$ cat src/rtl/bc_id_pkg.sv
// Decode-stage types and helpers: opcode constants, the branch-condition
// encoding and the register-source usage tests that drive load-use detection.
package bc_id_pkg;

  localparam logic [6:0] OPC_LUI    = 7'b0110111;
  localparam logic [6:0] OPC_AUIPC  = 7'b0010111;
  localparam logic [6:0] OPC_JAL    = 7'b1101111;
  localparam logic [6:0] OPC_JALR   = 7'b1100111;
  localparam logic [6:0] OPC_BRANCH = 7'b1100011;
  localparam logic [6:0] OPC_LOAD   = 7'b0000011;
  localparam logic [6:0] OPC_STORE  = 7'b0100011;
  localparam logic [6:0] OPC_OPIMM  = 7'b0010011;
  localparam logic [6:0] OPC_OP     = 7'b0110011;

  typedef enum logic [2:0] {
    BR_EQ  = 3'b000,
    BR_NE  = 3'b001,
    BR_LT  = 3'b100,
    BR_GE  = 3'b101,
    BR_LTU = 3'b110,
    BR_GEU = 3'b111
  } br_funct3_e;

  // Unknown opcodes count as reading rs1 so a stall errs on the safe side.
  function automatic logic uses_rs1(input logic [6:0] opcode);
    return !((opcode == OPC_LUI) || (opcode == OPC_AUIPC) || (opcode == OPC_JAL));
  endfunction

  function automatic logic uses_rs2(input logic [6:0] opcode);
    return (opcode == OPC_OP) || (opcode == OPC_BRANCH) || (opcode == OPC_STORE);
  endfunction

endpackage

$ cat src/rtl/bc_instr_pkg.sv
// Shared RV32 instruction-field helpers: field extractors and opcode class tests
// used by every BureCore stage that looks at a raw instruction word.
package bc_instr_pkg;

  function automatic logic [6:0] opcode_of(input logic [31:0] instr);
    return instr[6:0];
  endfunction

  function automatic logic [4:0] rd_of(input logic [31:0] instr);
    return instr[11:7];
  endfunction

  function automatic logic [2:0] funct3_of(input logic [31:0] instr);
    return instr[14:12];
  endfunction

  function automatic logic [4:0] rs1_of(input logic [31:0] instr);
    return instr[19:15];
  endfunction

  function automatic logic [4:0] rs2_of(input logic [31:0] instr);
    return instr[24:20];
  endfunction

  // OP, OP-IMM, LOAD, LUI, AUIPC, JAL and JALR produce a destination value.
  function automatic logic is_rd_opcode(input logic [6:0] opcode);
    case (opcode)
      7'b0110011, 7'b0010011, 7'b0000011,
      7'b0110111, 7'b0010111, 7'b1101111,
      7'b1100111: return 1'b1;
      default:    return 1'b0;
    endcase
  endfunction

  function automatic logic is_branch_opcode(input logic [6:0] opcode);
    return opcode == 7'b1100011;
  endfunction

endpackage

$ cat src/rtl/bc_id_fwd_mux.sv
// Priority operand select for one source register; port 0 is the youngest
// producer and wins. Only instantiated when BC_ID_FORWARD_EN is defined.
module bc_id_fwd_mux #(
  parameter int DATA_WIDTH = 32,
  parameter int FWD_PORTS  = 2
) (
  input  logic [4:0]                      rsAddr_i,
  input  logic [DATA_WIDTH-1:0]           rfData_i,
  input  logic [FWD_PORTS-1:0]            fwdWen_i,
  input  logic [FWD_PORTS*5-1:0]          fwdAddr_i,
  input  logic [FWD_PORTS*DATA_WIDTH-1:0] fwdData_i,
  output logic [DATA_WIDTH-1:0]           data_o
);

  // Walk from the oldest port down so the lowest matching index is left standing.
  always_comb begin
    data_o = rfData_i;
    for (int p = FWD_PORTS - 1; p >= 0; p--) begin
      if (fwdWen_i[p] && (fwdAddr_i[p*5 +: 5] == rsAddr_i) && (rsAddr_i != 5'd0)) begin
        data_o = fwdData_i[p*DATA_WIDTH +: DATA_WIDTH];
      end
    end
  end

endmodule

$ cat src/rtl/bc_stage_id_pipe.sv
// BureCore instruction-decode stage: operand read, early branch resolution and a
// valid/ready output register. Result forwarding is built in with BC_ID_FORWARD_EN.
module bc_stage_id_pipe
  import bc_instr_pkg::*;
  import bc_id_pkg::*;
#(
  parameter int DATA_WIDTH  = 32,
  parameter int INSTR_WIDTH = 32,
  parameter int FWD_PORTS   = 2
) (
  input  logic                            i_clk,
  input  logic                            i_rstn,
  input  logic                            i_flush,
  input  logic                            i_instr_valid,
  output logic                            o_instr_ready,
  input  logic [INSTR_WIDTH-1:0]          i_instr,
  output logic [4:0]                      o_rs1_addr,
  output logic [4:0]                      o_rs2_addr,
  input  logic [DATA_WIDTH-1:0]           i_rs1_data,
  input  logic [DATA_WIDTH-1:0]           i_rs2_data,
  input  logic                            i_ex_load,
  input  logic [4:0]                      i_ex_rd_addr,
`ifdef BC_ID_FORWARD_EN
  input  logic [FWD_PORTS-1:0]            i_fwd_wen,
  input  logic [FWD_PORTS*5-1:0]          i_fwd_addr,
  input  logic [FWD_PORTS*DATA_WIDTH-1:0] i_fwd_data,
`endif
  output logic                            o_decode_valid,
  input  logic                            i_decode_ready,
  output logic [DATA_WIDTH-1:0]           o_rs1_data,
  output logic [DATA_WIDTH-1:0]           o_rs2_data,
  output logic                            o_rd_wen,
  output logic [4:0]                      o_rd_addr,
  output logic [2:0]                      o_funct3,
  output logic                            o_branch_ignit
);

  logic [31:0] instr32;
  logic [6:0]  opcode;
  logic [4:0]  rs1Addr;
  logic [4:0]  rs2Addr;
  logic [4:0]  rdAddr;
  logic [2:0]  funct3;

  assign instr32 = i_instr[31:0];
  assign opcode  = opcode_of(instr32);
  assign rs1Addr = rs1_of(instr32);
  assign rs2Addr = rs2_of(instr32);
  assign rdAddr  = rd_of(instr32);
  assign funct3  = funct3_of(instr32);

  assign o_rs1_addr = rs1Addr;
  assign o_rs2_addr = rs2Addr;

  logic                  decodeValid_q, decodeValid_d;
  logic [DATA_WIDTH-1:0] rs1Data_q, rs1Data_d;
  logic [DATA_WIDTH-1:0] rs2Data_q, rs2Data_d;
  logic                  rdWen_q, rdWen_d;
  logic [4:0]            rdAddr_q, rdAddr_d;
  logic [2:0]            funct3_q, funct3_d;
  logic                  ignit_q, ignit_d;

  logic hazard;
  logic adv;
  logic transfer;

  // A load in EX cannot forward in time, so any real read of its rd must wait a cycle.
  assign hazard = i_instr_valid && i_ex_load && (i_ex_rd_addr != 5'd0) &&
                  ((uses_rs1(opcode) && (i_ex_rd_addr == rs1Addr)) ||
                   (uses_rs2(opcode) && (i_ex_rd_addr == rs2Addr)));

  assign adv           = !decodeValid_q || i_decode_ready;
  assign o_instr_ready = adv && !hazard && !i_flush;
  assign transfer      = i_instr_valid && o_instr_ready;

  logic [DATA_WIDTH-1:0] rs1Raw;
  logic [DATA_WIDTH-1:0] rs2Raw;
  logic [DATA_WIDTH-1:0] rs1Val;
  logic [DATA_WIDTH-1:0] rs2Val;

`ifdef BC_ID_FORWARD_EN
  bc_id_fwd_mux #(
    .DATA_WIDTH (DATA_WIDTH),
    .FWD_PORTS  (FWD_PORTS)
  ) u_fwd_rs1 (
    .rsAddr_i  (rs1Addr),
    .rfData_i  (i_rs1_data),
    .fwdWen_i  (i_fwd_wen),
    .fwdAddr_i (i_fwd_addr),
    .fwdData_i (i_fwd_data),
    .data_o    (rs1Raw)
  );

  bc_id_fwd_mux #(
    .DATA_WIDTH (DATA_WIDTH),
    .FWD_PORTS  (FWD_PORTS)
  ) u_fwd_rs2 (
    .rsAddr_i  (rs2Addr),
    .rfData_i  (i_rs2_data),
    .fwdWen_i  (i_fwd_wen),
    .fwdAddr_i (i_fwd_addr),
    .fwdData_i (i_fwd_data),
    .data_o    (rs2Raw)
  );
`else
  assign rs1Raw = i_rs1_data;
  assign rs2Raw = i_rs2_data;
`endif

  // x0 is hardwired to zero no matter what the register file or a bypass claims.
  assign rs1Val = (rs1Addr == 5'd0) ? '0 : rs1Raw;
  assign rs2Val = (rs2Addr == 5'd0) ? '0 : rs2Raw;

  logic branchCond;

  always_comb begin
    branchCond = 1'b0;
    case (funct3)
      BR_EQ:   branchCond = (rs1Val == rs2Val);
      BR_NE:   branchCond = (rs1Val != rs2Val);
      BR_LT:   branchCond = ($signed(rs1Val) <  $signed(rs2Val));
      BR_GE:   branchCond = ($signed(rs1Val) >= $signed(rs2Val));
      BR_LTU:  branchCond = (rs1Val <  rs2Val);
      BR_GEU:  branchCond = (rs1Val >= rs2Val);
      default: branchCond = 1'b0;
    endcase
  end

  // Flush beats hold; data fields only move on advance and are ignored while invalid.
  always_comb begin
    decodeValid_d = decodeValid_q;
    rs1Data_d     = rs1Data_q;
    rs2Data_d     = rs2Data_q;
    rdWen_d       = rdWen_q;
    rdAddr_d      = rdAddr_q;
    funct3_d      = funct3_q;
    ignit_d       = ignit_q;
    if (i_flush) begin
      decodeValid_d = 1'b0;
    end else if (adv) begin
      decodeValid_d = transfer;
    end
    if (adv) begin
      rs1Data_d = rs1Val;
      rs2Data_d = rs2Val;
      rdWen_d   = is_rd_opcode(opcode) && (rdAddr != 5'd0);
      rdAddr_d  = rdAddr;
      funct3_d  = funct3;
      ignit_d   = is_branch_opcode(opcode) && branchCond;
    end
  end

  always_ff @(posedge i_clk or negedge i_rstn) begin
    if (!i_rstn) begin
      decodeValid_q <= 1'b0;
      rs1Data_q     <= '0;
      rs2Data_q     <= '0;
      rdWen_q       <= 1'b0;
      rdAddr_q      <= '0;
      funct3_q      <= '0;
      ignit_q       <= 1'b0;
    end else begin
      decodeValid_q <= decodeValid_d;
      rs1Data_q     <= rs1Data_d;
      rs2Data_q     <= rs2Data_d;
      rdWen_q       <= rdWen_d;
      rdAddr_q      <= rdAddr_d;
      funct3_q      <= funct3_d;
      ignit_q       <= ignit_d;
    end
  end

  assign o_decode_valid = decodeValid_q;
  assign o_rs1_data     = rs1Data_q;
  assign o_rs2_data     = rs2Data_q;
  assign o_rd_wen       = rdWen_q;
  assign o_rd_addr      = rdAddr_q;
  assign o_funct3       = funct3_q;
  assign o_branch_ignit = ignit_q && decodeValid_q;

endmodule

$ cat config.mk
export PLATFORM = asap7
export DESIGN_NAME = bc_stage_id_pipe
export DESIGN_NICKNAME = d
export VERILOG_FILES = /design/src/rtl/bc_id_pkg.sv /design/src/rtl/bc_instr_pkg.sv /design/src/rtl/bc_id_fwd_mux.sv /design/src/rtl/bc_stage_id_pipe.sv
export SDC_FILE = /design/constraint.sdc
export NUM_CORES = 1
export LEC_CHECK = 0
export ABC_AREA = 1
export ABC_CLOCK_PERIOD_IN_PS = 232
export BUFFER_PORTS_ARGS = -buffer_cell BUFx2_ASAP7_75t_R
export CORE_ASPECT_RATIO = 0.7
export CORE_MARGIN = 1.5
export CORE_UTILIZATION = 50
export CORNER = BC
export DETAILED_ROUTE_END_ITERATION = 8
export PLACE_DENSITY = 0.84
export SLEW_MARGIN = 20
export SYNTH_ARGS = -nofsm -noshare
export SYNTH_HDL_FRONTEND = slang
export SYNTH_SLANG_ARGS = --single-unit
$ cat constraint.sdc
# times in ps, capacitances in fF
create_clock -name i_clk -period 232 [get_ports i_clk]
set_input_delay 11.6 -clock i_clk [delete_from_list [all_inputs] [get_ports i_clk]]
set_output_delay 11.6 -clock i_clk [all_outputs]
set_load 3 [all_outputs]
# Word-level counts from Yosys, hierarchy flattened
# Index checks and enable logic that the tools add are counted.
[word_totals]
reg_bits = 75
in_bits = 107
out_inout_bits = 86
word_cells = 64
[op_classes]
order_cmp = 4
eq_ne = 18
mux = 7
n_reduce_logical = 28
[ops]
columns = ["operator", "n"]
rows = [
  ["$ge A32 B32 Y1", 2],
  ["$lt A32 B32 Y1", 2],
  ["$mux W32", 2],
  ["$eq A32 B32 Y1", 1],
  ["$ne A32 B32 Y1", 1],
  ["$eq A7 B6 Y1 const B", 3],
  ["$eq A7 B7 Y1 const B", 3],
  ["$eq A7 B5 Y1 const B", 2],
  ["$eq A3 B3 Y1 const B", 4],
  ["$logic_and A1 B1 Y1", 11],
  ["$eq A5 B5 Y1", 2],
  ["$logic_not A5 Y1", 2],
  ["$reduce_bool A5 Y1", 2],
  ["$eq A7 B2 Y1 const B", 1],
  ["$reduce_or A7 Y1", 1],
  ["$logic_or A1 B1 Y1", 6],
  ["$pmux W1 S6", 1],
  ["$logic_not A1 Y1", 4],
  ["$mux W1", 4],
  ["$eq A3 B1 Y1 const B", 1],
  ["$logic_not A3 Y1", 1],
  ["$reduce_bool A2 Y1", 1],
]

# Depth between registers and ports, before layout
# Gate-level depths: netlist of run 1.
[depth]
ltp_word = 13
depth_mapped = 16
mapped_depth_nobuf = 15

# Least setup slack after synthesis of run 1
# No wires, ideal clock.
[synth_path]
path_kind = "input-to-reg"
from = "in i_instr[18]"
to = "reg ignit_q"
setup_ps = 15.1
arrival_time_ps = 214.0
t_required_ps = 216.9
path_slack_ps = 3.0
path_stages = 15
path_buffers = 2
cell_sequence = "NOR2x1 BUFx6f BUFx6f AOI21x1 XOR2x2 NAND2x1 NOR2x2 INVx2 OAI21x1 AOI21x1 OAI21x1 NOR2x1 NOR2x1 NOR3x1 OAI21x1"
[synth_between]
elab_chain_cells = 5
elab_cells_between_ends = 10
cone_classes = "4 x order compare; 2 x eq/ne; 2 x mux; 2 x reduce/logical"
[synth_rtl]
columns = ["item", "line_no", "source"]
rows = [
  ["from (decl)", "bc_stage_id_pipe.sv:16", "input logic [INSTR_WIDTH-1:0] i_instr,"],
  ["$logic_not A5 Y1 (*)", "bc_stage_id_pipe.sv:111", "assign rs1Val = (rs1Addr == 5'd0) ? '0 : rs1Raw;"],
  ["$mux W32 (*)", "bc_stage_id_pipe.sv:111", ""],
  ["$ge A32 B32 Y1 (tied with other cells)", "bc_stage_id_pipe.sv:124", "BR_GEU: branchCond = (rs1Val >= rs2Val);"],
  ["$pmux W1 S6 (*)", "bc_stage_id_pipe.sv:118", "case (funct3)"],
  ["$logic_and A1 B1 Y1 (*)", "bc_stage_id_pipe.sv:149", "ignit_d = is_branch_opcode(opcode) && branchCond;"],
  ["to (signal assigned)", "bc_stage_id_pipe.sv:169", "ignit_q <= ignit_d;"],
  ["to (decl)", "bc_stage_id_pipe.sv:61", "logic ignit_q, ignit_d;"],
]
# Mark *: on every way between the ends. The rest lies on a longest branch, timed or not.
# A chain may end at the register's enable or synchronous reset.

# Worst setup path after layout of run 1
[layout_path]
from = "reg decodeValid_q (netlist: o_decode_valid)"
to = "reg rdAddr_q[1] (netlist: o_rd_addr[1])"
[layout_between]
elab_chain_cells = 2
[layout_rtl]
columns = ["item", "line_no", "source"]
rows = [
  ["from (decl)", "bc_stage_id_pipe.sv:55", "logic decodeValid_q, decodeValid_d;"],
  ["from (signal assigned)", "bc_stage_id_pipe.sv:163", "decodeValid_q <= decodeValid_d;"],
  ["$logic_not A1 Y1", "bc_stage_id_pipe.sv:72", "assign adv = !decodeValid_q || i_decode_ready;"],
  ["$logic_or A1 B1 Y1", "bc_stage_id_pipe.sv:72", ""],
  ["to (signal assigned)", "bc_stage_id_pipe.sv:167", "rdAddr_q <= rdAddr_d;"],
  ["to (decl)", "bc_stage_id_pipe.sv:59", "logic [4:0] rdAddr_q, rdAddr_d;"],
]
# Every way passes these cells.

==> results.toml, run 1 <==
[run_status]
run_status = "completed"

[floorplan]
initial_utilization_pct = 51.6
die_y_um = 14.7
std_cell_rows = 42
die_span_in_x_um = 19.7
fp.coreArea_um2 = 189
ioPinCount = 193
floorplan.die_area_um2 = 289

[synthesis]
yosys_most_used_dff = "DFFASRHQNx1_ASAP7_75t_R"
synth_cell_types = 35
synth_sequential_area_ratio_pct = 29.1
yosys_warnings = 1
post-synth-top-area-cell = "DFFASRHQNx1_ASAP7_75t_R"
synth_seq_cells = 75
synth_area_per_cell_um2 = 0.115
synthMostInstantiatedCell = "INVx1_ASAP7_75t_R"
asyncSetResetFlopFracSynth_pct = 100
yosys.area.top_type_share_pct = 29.1
synth.cell_area_um2 = 97.6
synth.top_cells.by_area = "DFFASRHQNx1_ASAP7_75t_R, AOI21x1_ASAP7_75t_R, NOR2x1_ASAP7_75t_R"
netlist_instances = 846
synthTopCellsByCount = "INVx1_ASAP7_75t_R, NOR2x1_ASAP7_75t_R, AOI21x1_ASAP7_75t_R"

[clock_tree]
cts_resized = 0
insertion_delay_ps = 49
clk_pin_slew_worst_paths_ps = 21
post-cts-setup-buffer-count = 0
clock-sinks = 75
cts_tree = "done"
cts.root.buffer_cell = "BUFx4_ASAP7_75t_R"
max-clock-path-buffers = 2
total_clock_buffers_created_by_cts = 9
clock_tree.htree_level_count = 3

[pwr]
power.static_leakage_nw = 72.9
final_power_mw = 1.52
power_density_mw_per_mm2 = 11400
ir_drop_worst_vdd_v = 0.00628

[worst_setup_path]
ff2ff_setup_slack_ps = 13
cp_slowest_stage_delay_ps = 55
criticalPathCategory = "reg2reg"
path_cells = "NOR2x2 -> INVx2 -> BUFx6f -> AO21x1 -> BUFx2"
setup.worst_path.start_class = "flop"
crit_path_capture_type = "flop"
worstPathRequired_ps = 270
cp_data_arrival_time_ps = 257
timing.critical_path.slowest_stage_cell = "DFFASRHQNx1_ASAP7_75t_R"
worst_path_maximum_fanout = 63

[global_routing]
grt_overflow_total = 0
grt_max_degree = 64
grt.total_usage_pct = 11.4
first_global_vias = 8210
grt_first_pass_wirelength_um = 4190

[cells_and_area]
post-route-util_pct = 70.2
register_area_um2 = 28.4
multi_input_comb_area_um2 = 57.6
diodes = 0
nNetsFinal = 1382
final_layout_size_suffix_gt1_share_pct = 42.0
post-route-cell-area_um2 = 133
area_growth_syn_to_layout_pct = 36.1
fillers = 995

[sta]
grt_setup_unrepaired = "false"
drv_slew = 0
slew_headroom_pct = 57.8
post-route-min-period_ps = 219
setup_violations = 0
achievable_freq_ghz = 4.58
min_period_over_period_pct = 94.2
tightestPinTransition_ps = 135
fin_worst_skew_ps = 2.51
timing.final.hold_violations = 0
postLayoutSetupSlackWorst_ps = 13.5

[routing]
route.final.wire_length_um = 2700
route.detailed.wl_per_inst_um = 1.98
antenna_left = 0
drt_first_iter_violations = 139
post-route-drc-count = 0
drt_pass1_iterations = 4
detail_route.vias_per_cell = 6.39
vias_post_dr = 8722

[place]
buffer_ports.inserted = 185
gp_routability_congestion = 0.602
place_worst_setup_slack_ps = -20.7
dp.final_hpwl_um = 2200
place_area_um2 = 127

[job]
cap_violations = 0

[min_path]
kind_of_path_behind_the_tightest_hold_check = "in2reg"
-- final timing paths --
| kind | start | endpoint | depth (start not counted) |
|---|---|---|---|
| setup / recovery | o_decode_valid$_DFFE_PN0P_ | o_rd_addr[1]$_DFFE_PN0P_ | 5 |
| hold / removal | i_rs1_data[0] | o_rs1_data[0]$_DFFE_PN0P_ | 5 |
| setup reg to reg | o_decode_valid$_DFFE_PN0P_ | o_rd_addr[1]$_DFFE_PN0P_ | 5 |
| hold reg to reg | o_rd_wen$_DFFE_PN0P_ | o_rd_wen$_DFFE_PN0P_ | 1 |
| max in group asynchronous | i_rstn | o_rs1_data[4]$_DFFE_PN0P_ | 5 |
| min in group asynchronous | i_rstn | o_rs2_data[19]$_DFFE_PN0P_ | 5 |
-- critical path, delay by kind of cell, from the launching register on --
kind                   cells  cell delay [ps]
DFF                        1               55
buffers and inverters      3               52
AOI/OAI and AO/OA          1               26
and+or+nand+nor            1               32
-- final cells by class --
class | count | share of cell area, %
Timing Repair Buffer | 383 | 23.5
Tie cell | 75 | 2.47
Clock inverter | 6 | 0.592
Multi-Input combinational cell | 549 | 43.4
Inverter | 182 | 6.02
Clock buffer | 10 | 0.823
Tap cell | 84 | 1.84
Sequential cell | 75 | 21.4
-- cells by family (layout without fill, tap and decap cells) --
family                     count (synthesis)  after routing  synth area share (%)
and+or+nand+nor                          277            277                  26.5
AOI/OAI and AO/OA                        221            221                  24.2
buffers and inverters                    221            581                  11.9
DFF                                       75             75                  29.1
xor gates and xnor gates                  48             48                  7.93
adders and majority gates                  3              3                 0.403
other                                      1             75                0.0448
-- state kept, by name, indices dropped and copies added (netlist names) --
register and flops:
o_rd_wen 1, o_decode_valid 1, o_funct3 3, ignit_q 1, o_rd_addr 5, o_rs2_data 32, o_rs1_data 32
-- where the power goes --
group	switching [mW]	internal (mW)	leakage, nW
clock	0.204	0.132	1.28
combinational	0.401	0.332	62.8
sequential	0.0145	0.437	8.79
total	0.619	0.901	72.9
-- routing by layer --
layer / up-vias / routed length [µm] / share of wire, % / track usage, %
M7: - / 0 / 0 / 0
M6: 0 / 0 / 0 / 0
M5: 0 / 104 / 3.8 / 3.05
M4: 92 / 467 / 17 / 5.08
M3: 738 / 1090 / 40 / 19.4
M2: 4533 / 1040 / 38 / 28.9
M1: 3359 / - / - / -
-- timing repair --
item,CTS,global route
hold endpoints to repair,70,4
hold buffers,58,4
setup endpoints to repair,0,0
-- metrics by stage --
step	TNS, ps	std cells	hold WS [ps]
after floorplan	0	920	-5.30
after global placement	-17.1	1286	27.0
after detailed placement	-20.7	1286	26.9
after CTS	0	1360	0.0705
after global routing	0	1364	0.144
final	0	1364	2.12
-- layout by cell type (no fill, tap or decap), types with 2 or more instances in the layout --
| cell type | n |
|---|---|
| BUFx2_ASAP7_75t_R | 247 |
| INVx1_ASAP7_75t_R | 179 |
| BUFx3_ASAP7_75t_R | 113 |
| NOR2x1_ASAP7_75t_R | 99 |
| AOI21x1_ASAP7_75t_R | 84 |
| NAND2x1_ASAP7_75t_R | 76 |
| DFFASRHQNx1_ASAP7_75t_R | 75 |
| TIEHIx1_ASAP7_75t_R | 75 |
| AO21x1_ASAP7_75t_R | 74 |
| AND2x2_ASAP7_75t_R | 63 |
| OAI21x1_ASAP7_75t_R | 53 |
| XOR2x2_ASAP7_75t_R | 30 |
| BUFx6f_ASAP7_75t_R | 23 |
| XNOR2x2_ASAP7_75t_R | 15 |
| BUFx4_ASAP7_75t_R | 9 |
| AND3x1_ASAP7_75t_R | 7 |
| NAND2x2_ASAP7_75t_R | 7 |
| OA21x2_ASAP7_75t_R | 6 |
| NOR2x2_ASAP7_75t_R | 4 |
| OR2x2_ASAP7_75t_R | 4 |
| AND4x1_ASAP7_75t_R | 3 |
| INVx2_ASAP7_75t_R | 3 |
| XOR2x1_ASAP7_75t_R | 3 |
| MAJx2_ASAP7_75t_R | 3 |
| NOR3x1_ASAP7_75t_R | 3 |
| AND5x1_ASAP7_75t_R | 2 |
| OR4x1_ASAP7_75t_R | 2 |
| OR5x1_ASAP7_75t_R | 2 |
| NOR3x2_ASAP7_75t_R | 2 |
| NAND3x1_ASAP7_75t_R | 2 |
| INVx5_ASAP7_75t_R | 2 |
| INVx3_ASAP7_75t_R | 2 |
Note: power is estimated with default switching activity, not from simulation.
==> run 2: changes to the inputs <==
--- a/config.mk
+++ b/config.mk
@@ -14,6 +14,7 @@
 export CORNER = BC
 export DETAILED_ROUTE_END_ITERATION = 8
 export PLACE_DENSITY = 0.84
+export RECOVER_POWER = 50
 export SLEW_MARGIN = 20
 export SYNTH_ARGS = -nofsm -noshare
 export SYNTH_HDL_FRONTEND = slang
==> results.toml, run 2 (same netlist as run 1, synthesis figures left out) <==
[run_status]
run_status = "completed"

[cells_and_area]
diodes = 0
area_growth_syn_to_layout_pct = 35.9
post-route-cell-area_um2 = 133
fillers = 1003
mostFrequentLayoutCell = "BUFx2_ASAP7_75t_R"
final_layout_size_suffix_gt1_share_pct = 42.0
nNetsFinal = 1382
final_cells = 1364
most-common-layout-cells = "BUFx2_ASAP7_75t_R, INVx1_ASAP7_75t_R, BUFx3_ASAP7_75t_R"

[floorplan]
initial_utilization_pct = 51.6
floorplan.die_area_um2 = 289
ioPinCount = 193
fp.coreArea_um2 = 189
die_y_um = 14.7
die_span_in_x_um = 19.7
std_cell_rows = 42

[worst_setup_path]
ff2ff_setup_slack_ps = 14
worstPathRequired_ps = 270
criticalPathCategory = "reg2reg"
rr_endpoint = "o_rd_addr[1]$_DFFE_PN0P_"
crit_path_capture_type = "flop"
worst_path_maximum_fanout = 63
reg2reg_depth = 5
setup.worst_path.start_class = "flop"
beginning_of_the_worst_register_to_register_path = "o_decode_valid$_DFFE_PN0P_"
cp_data_arrival_time_ps = 256

[sta]
final.setup.tns_ps = 0
post-route-min-period_ps = 218
hold_ws_ps = 2.01
min_period_over_period_pct = 94.1
grt_setup_unrepaired = "false"
tightestPinTransition_ps = 135
setup_violations = 0
fin_worst_skew_ps = 2.38
achievable_freq_ghz = 4.58
timing.final.hold_violations = 0
slew_headroom_pct = 57.8
drv_slew = 0

[clock_tree]
cts_resized = 0
clk_pin_slew_worst_paths_ps = 20
clock-sinks = 75
cts_tree = "done"
post-cts-setup-buffer-count = 0
max-clock-path-buffers = 2
clock_tree.htree_level_count = 3
total_clock_buffers_created_by_cts = 9
insertion_delay_ps = 49
cts.root.buffer_cell = "BUFx4_ASAP7_75t_R"

[routing]
dr_wl_m3_um = 1100
routedLengthm2_um = 1040
route.final.wire_length_um = 2700
vias_post_dr = 8708
detail_route.vias_per_cell = 6.38
drt_pass1_iterations = 3
drt_first_iter_violations = 140
route.detailed.wl_per_inst_um = 1.98
post-route-drc-count = 0
antenna_left = 0
m4WireLength_um = 462

[pwr]
power.static_leakage_nw = 72.6
p_switching_mw = 0.619
final_power_mw = 1.52
seqPwrFrac_pct = 29.7
pwr-share-comb_pct = 48.2
p_sw_share_pct = 40.8
ir_drop_worst_vdd_v = 0.00628
cell_int_power_mw = 0.899
power_density_mw_per_mm2 = 11400
clkPwrFrac_pct = 22.1

[global_routing]
grt_overflow_total = 0
grt_first_pass_wirelength_um = 4190
grt_max_degree = 64
first_global_vias = 8210
grt.total_usage_pct = 11.4

[min_path]
number_of_cells_traversed_by_the_worst_hold_path = 5
min-delay-start = "i_rs1_data[26]"
kind_of_path_behind_the_tightest_hold_check = "in2reg"
holdPathEnd = "o_rs1_data[26]$_DFFE_PN0P_"

[place]
buffer_ports.inserted = 185
gp_routability_congestion = 0.602
dp.final_hpwl_um = 2200
place_area_um2 = 127
place.detailed.instances = 1286

[job]
cap_violations = 0
[run 2: changes by cell type in the layout (fill, tap and decap cells not counted)]
cell	delta
BUFx2_ASAP7_75t_R	+8
BUFx3_ASAP7_75t_R	-6
BUFx6f_ASAP7_75t_R	-2
[run 2: per-stage QoR]
step / util (%) / setup WS (ps)
2_1_floorplan: - / 2.96
3_3_place_gp: 66.9 / -17.1
3_5_place_dp: 66.9 / -20.7
4_1_cts: 70.1 / 27.7
5_1_grt: 70.1 / 13.8
6_report: 70.1 / 13.7
[run 2: area by class of cell]
cell class              count  area [µm²]  share of cell area (%)
clock buffers              10        1.09                   0.824
clock inverters             6       0.787                   0.593
inverters                 182        8.00                    6.03
multi-input cells         549        57.6                    43.4
flip-flops and latches     75        28.4                    21.4
well taps                  84        2.45                    1.85
tie cells                  75        3.28                    2.47
repair buffers            383        31.0                    23.4
[run 2: what timing repair did]
item	in CTS	in global routing
hold buffers	58	4
setup endpoints to repair	0	0
hold endpoints to repair	70	4
[run 2: per-layer routing]
layer | part of all wire, % | vias to the layer above | track usage (%)
M7 | 0 | - | 0
M6 | 0 | 0 | 0
M5 | 3.8 | 0 | 3.05
M4 | 17 | 94 | 5.08
M3 | 41 | 721 | 19.4
M2 | 39 | 4534 | 28.9
M1 | - | 3359 | -
[run 2: how the worst max path moves through the flow]
stage	start	endpoint	slack [ps]	cells past startpoint
after floorplan	i_instr[18]	ignit_q$_DFFE_PN0P_	3	15
after global placement	i_instr[18]	ignit_q$_DFFE_PN0P_	-17	15
after detailed placement	i_instr[18]	ignit_q$_DFFE_PN0P_	-21	16
after CTS	o_decode_valid$_DFFE_PN0P_	o_instr_ready	28	4
after global routing	o_decode_valid$_DFFE_PN0P_	o_rd_addr[2]$_DFFE_PN0P_	14	5
final	o_decode_valid$_DFFE_PN0P_	o_rd_addr[1]$_DFFE_PN0P_	14	5
[run 2: power by group through the flow]
stage | Clock [mW] | Sequential [mW] | Combinational, mW
floorplan | 0 | 0.460 | 0.471
detailed placement | 0 | 0.463 | 0.705
CTS | 0.335 | 0.452 | 0.730
global route | 0.352 | 0.453 | 0.763
finish | 0.335 | 0.451 | 0.731
global placement | 0 | 0.461 | 0.698
[run 2: worst max-delay path: stages (launching register included)]
cell,delay (ps)
DFFASRHQNx1_ASAP7_75t_R,55
NOR2x2_ASAP7_75t_R,32
INVx2_ASAP7_75t_R,14
BUFx6f_ASAP7_75t_R,25
AO21x1_ASAP7_75t_R,26
BUFx2_ASAP7_75t_R,13
==> run 3: changes to the inputs <==
--- a/config.mk
+++ b/config.mk
@@ -10,10 +10,11 @@
 export BUFFER_PORTS_ARGS = -buffer_cell BUFx2_ASAP7_75t_R
 export CORE_ASPECT_RATIO = 0.7
 export CORE_MARGIN = 1.5
-export CORE_UTILIZATION = 50
+export CORE_UTILIZATION = 51
 export CORNER = BC
+export CTS_BUF_LIST = BUFx8_ASAP7_75t_R
 export DETAILED_ROUTE_END_ITERATION = 8
-export PLACE_DENSITY = 0.84
+export PLACE_DENSITY = 0.86
 export RECOVER_POWER = 50
 export SLEW_MARGIN = 20
 export SYNTH_ARGS = -nofsm -noshare
==> results.toml, run 3 (same netlist as run 1, synthesis figures left out) <==
[run_status]
run_status = "completed"

[place]
gp_routability_congestion = 0.580
buffer_ports.inserted = 185
place_area_um2 = 127
dp.final_hpwl_um = 2150
place_worst_setup_slack_ps = -20.9

[cells_and_area]
diodes = 0
area_growth_syn_to_layout_pct = 33.9
final_layout_size_suffix_gt1_share_pct = 40.3
post-route-cell-area_um2 = 131
mostFrequentLayoutCell = "BUFx2_ASAP7_75t_R"
nNetsFinal = 1345
most-common-layout-cells = "BUFx2_ASAP7_75t_R, INVx1_ASAP7_75t_R, BUFx3_ASAP7_75t_R"

[worst_setup_path]
criticalPathCategory = "in2reg"
cp_slowest_stage_delay_ps = 23
cp_data_arrival_time_ps = 243
worstPathRequired_ps = 258
path_cells = "BUFx2 -> NOR2x2 -> BUFx6f -> BUFx6f -> AOI21x1 -> NOR2x1 -> NOR2x1 -> NAND2x1 -> NOR2x1 -> NAND2x2 -> INVx2 -> AOI21x1 -> OAI21x1 -> NOR2x1 -> NOR2x1 -> NOR3x1 -> OAI21x1"
critical_path.top_delay_family = "simple AND/OR/NAND/NOR gates"
worst-path-buf-inv = 4
crit_path_capture_type = "flop"
worst_path_maximum_fanout = 14
ff2ff_setup_slack_ps = 50
setup.worst_path.start_class = "input port"
timing.critical_path.slowest_stage_cell = "BUFx6f_ASAP7_75t_R"
critical-path-top-cell-by-count = "NOR2x1_ASAP7_75t_R"

[floorplan]
std_cell_rows = 42
ioPinCount = 193
floorplan.die_area_um2 = 285
die_span_in_x_um = 19.5
fp.coreArea_um2 = 187
die_y_um = 14.6
initial_utilization_pct = 52.1

[global_routing]
grt_overflow_total = 0
first_global_vias = 7942
grt.total_usage_pct = 11.2
grt_first_pass_wirelength_um = 4070
globalRoutem2Util_pct = 27.6
grt_util_m3_pct = 19.2
grt_use_m4_pct = 5.95
top_usage_layer = "M2"
grt_max_degree = 65

[clock_tree]
max-clock-path-buffers = 2
total_clock_buffers_created_by_cts = 9
cts.root.buffer_cell = "BUFx8_ASAP7_75t_R"
insertion_delay_ps = 42
clock-sinks = 75
clk_pin_slew_worst_paths_ps = 14
cts_tree = "done"
post-cts-setup-buffer-count = 0
clock_tree.htree_level_count = 3

[sta]
slew_headroom_pct = 65.7
postLayoutSetupSlackWorst_ps = 15.2
setup_violations = 0
drv_slew = 0
hold_ws_ps = 1.07
post-route-min-period_ps = 217
tightestPinTransition_ps = 110
achievable_freq_ghz = 4.61
grt_setup_unrepaired = "false"
fin_worst_skew_ps = 2.63
min_period_over_period_pct = 93.4
timing.final.hold_violations = 0

[routing]
post-route-drc-count = 0
m4WireLength_um = 438
drt_first_iter_violations = 139
route.detailed.wl_per_inst_um = 1.97
vias_post_dr = 8444
dr_wl_m3_um = 1060
routedLengthm2_um = 1010
detail_route.vias_per_cell = 6.36
antenna_left = 0
drt_pass1_iterations = 4
route.final.wire_length_um = 2610

[pwr]
power.static_leakage_nw = 71.5
ir_drop_worst_vdd_v = 0.00709
final_power_mw = 1.61
power_density_mw_per_mm2 = 12300

[min_path]
kind_of_path_behind_the_tightest_hold_check = "in2async"

[job]
cap_violations = 0
==> run 3: metal layers <==
layer / share of wire (%) / vias up
M1: - / 3286
M2: 39 / 4429
M3: 41 / 641
M4: 17 / 88
M5: 3.8 / 0
M6: 0 / 0
M7: 0 / -
==> run 3: area by class of cell <==
cell class	count	area, µm²
clock buffer	12	2.10
clock inverter	4	0.569
fill	1022	56.7
inverter	182	8.00
multi-input combinational	549	57.6
sequential	75	28.4
tap	84	2.45
tie	75	3.28
timing repair buffer	346	28.2
==> run 3: per-stage QoR <==
stage	TNS, ps	util [%]	std cells
final	0	69.8	1327
after global routing	0	69.8	1327
after CTS	0	69.9	1327
after detailed placement	-20.9	67.6	1288
after global placement	-17.6	67.6	1288
after floorplan	0	-	920
==> run 3: tightest hold or removal path: stages <==
cell	delay, ps
BUFx2_ASAP7_75t_R	10
BUFx2_ASAP7_75t_R	11
BUFx2_ASAP7_75t_R	28
==> run 3: final timing paths <==
kind                                             from                          to  depth (start not counted)
max                                       i_instr[24]         ignit_q$_DFFE_PN0P_                         17
min                                            i_rstn  o_rs1_data[15]$_DFFE_PN0P_                          3
max reg2reg                o_decode_valid$_DFFE_PN0P_   o_rs2_data[2]$_DFFE_PN0P_                          4
min reg2reg                      o_rd_wen$_DFFE_PN0P_        o_rd_wen$_DFFE_PN0P_                          1
max in group asynchronous                      i_rstn  o_rs1_data[24]$_DFFE_PN0P_                          4
min in group i_clk                     i_rs2_data[17]  o_rs2_data[17]$_DFFE_PN0P_                          4
==> run 3: power breakdown <==
group	switching (mW)	leakage [nW]	total [mW]	internal, mW
Combinational	0.395	60.6	0.714	0.319
Clock	0.197	2.10	0.441	0.244
Sequential	0.0142	8.79	0.454	0.439
==> run 3: repair_timing <==
item                      in CTS  in global routing
resized for setup              0                  0
hold endpoints to repair      38                  0
hold buffers                  23                  0
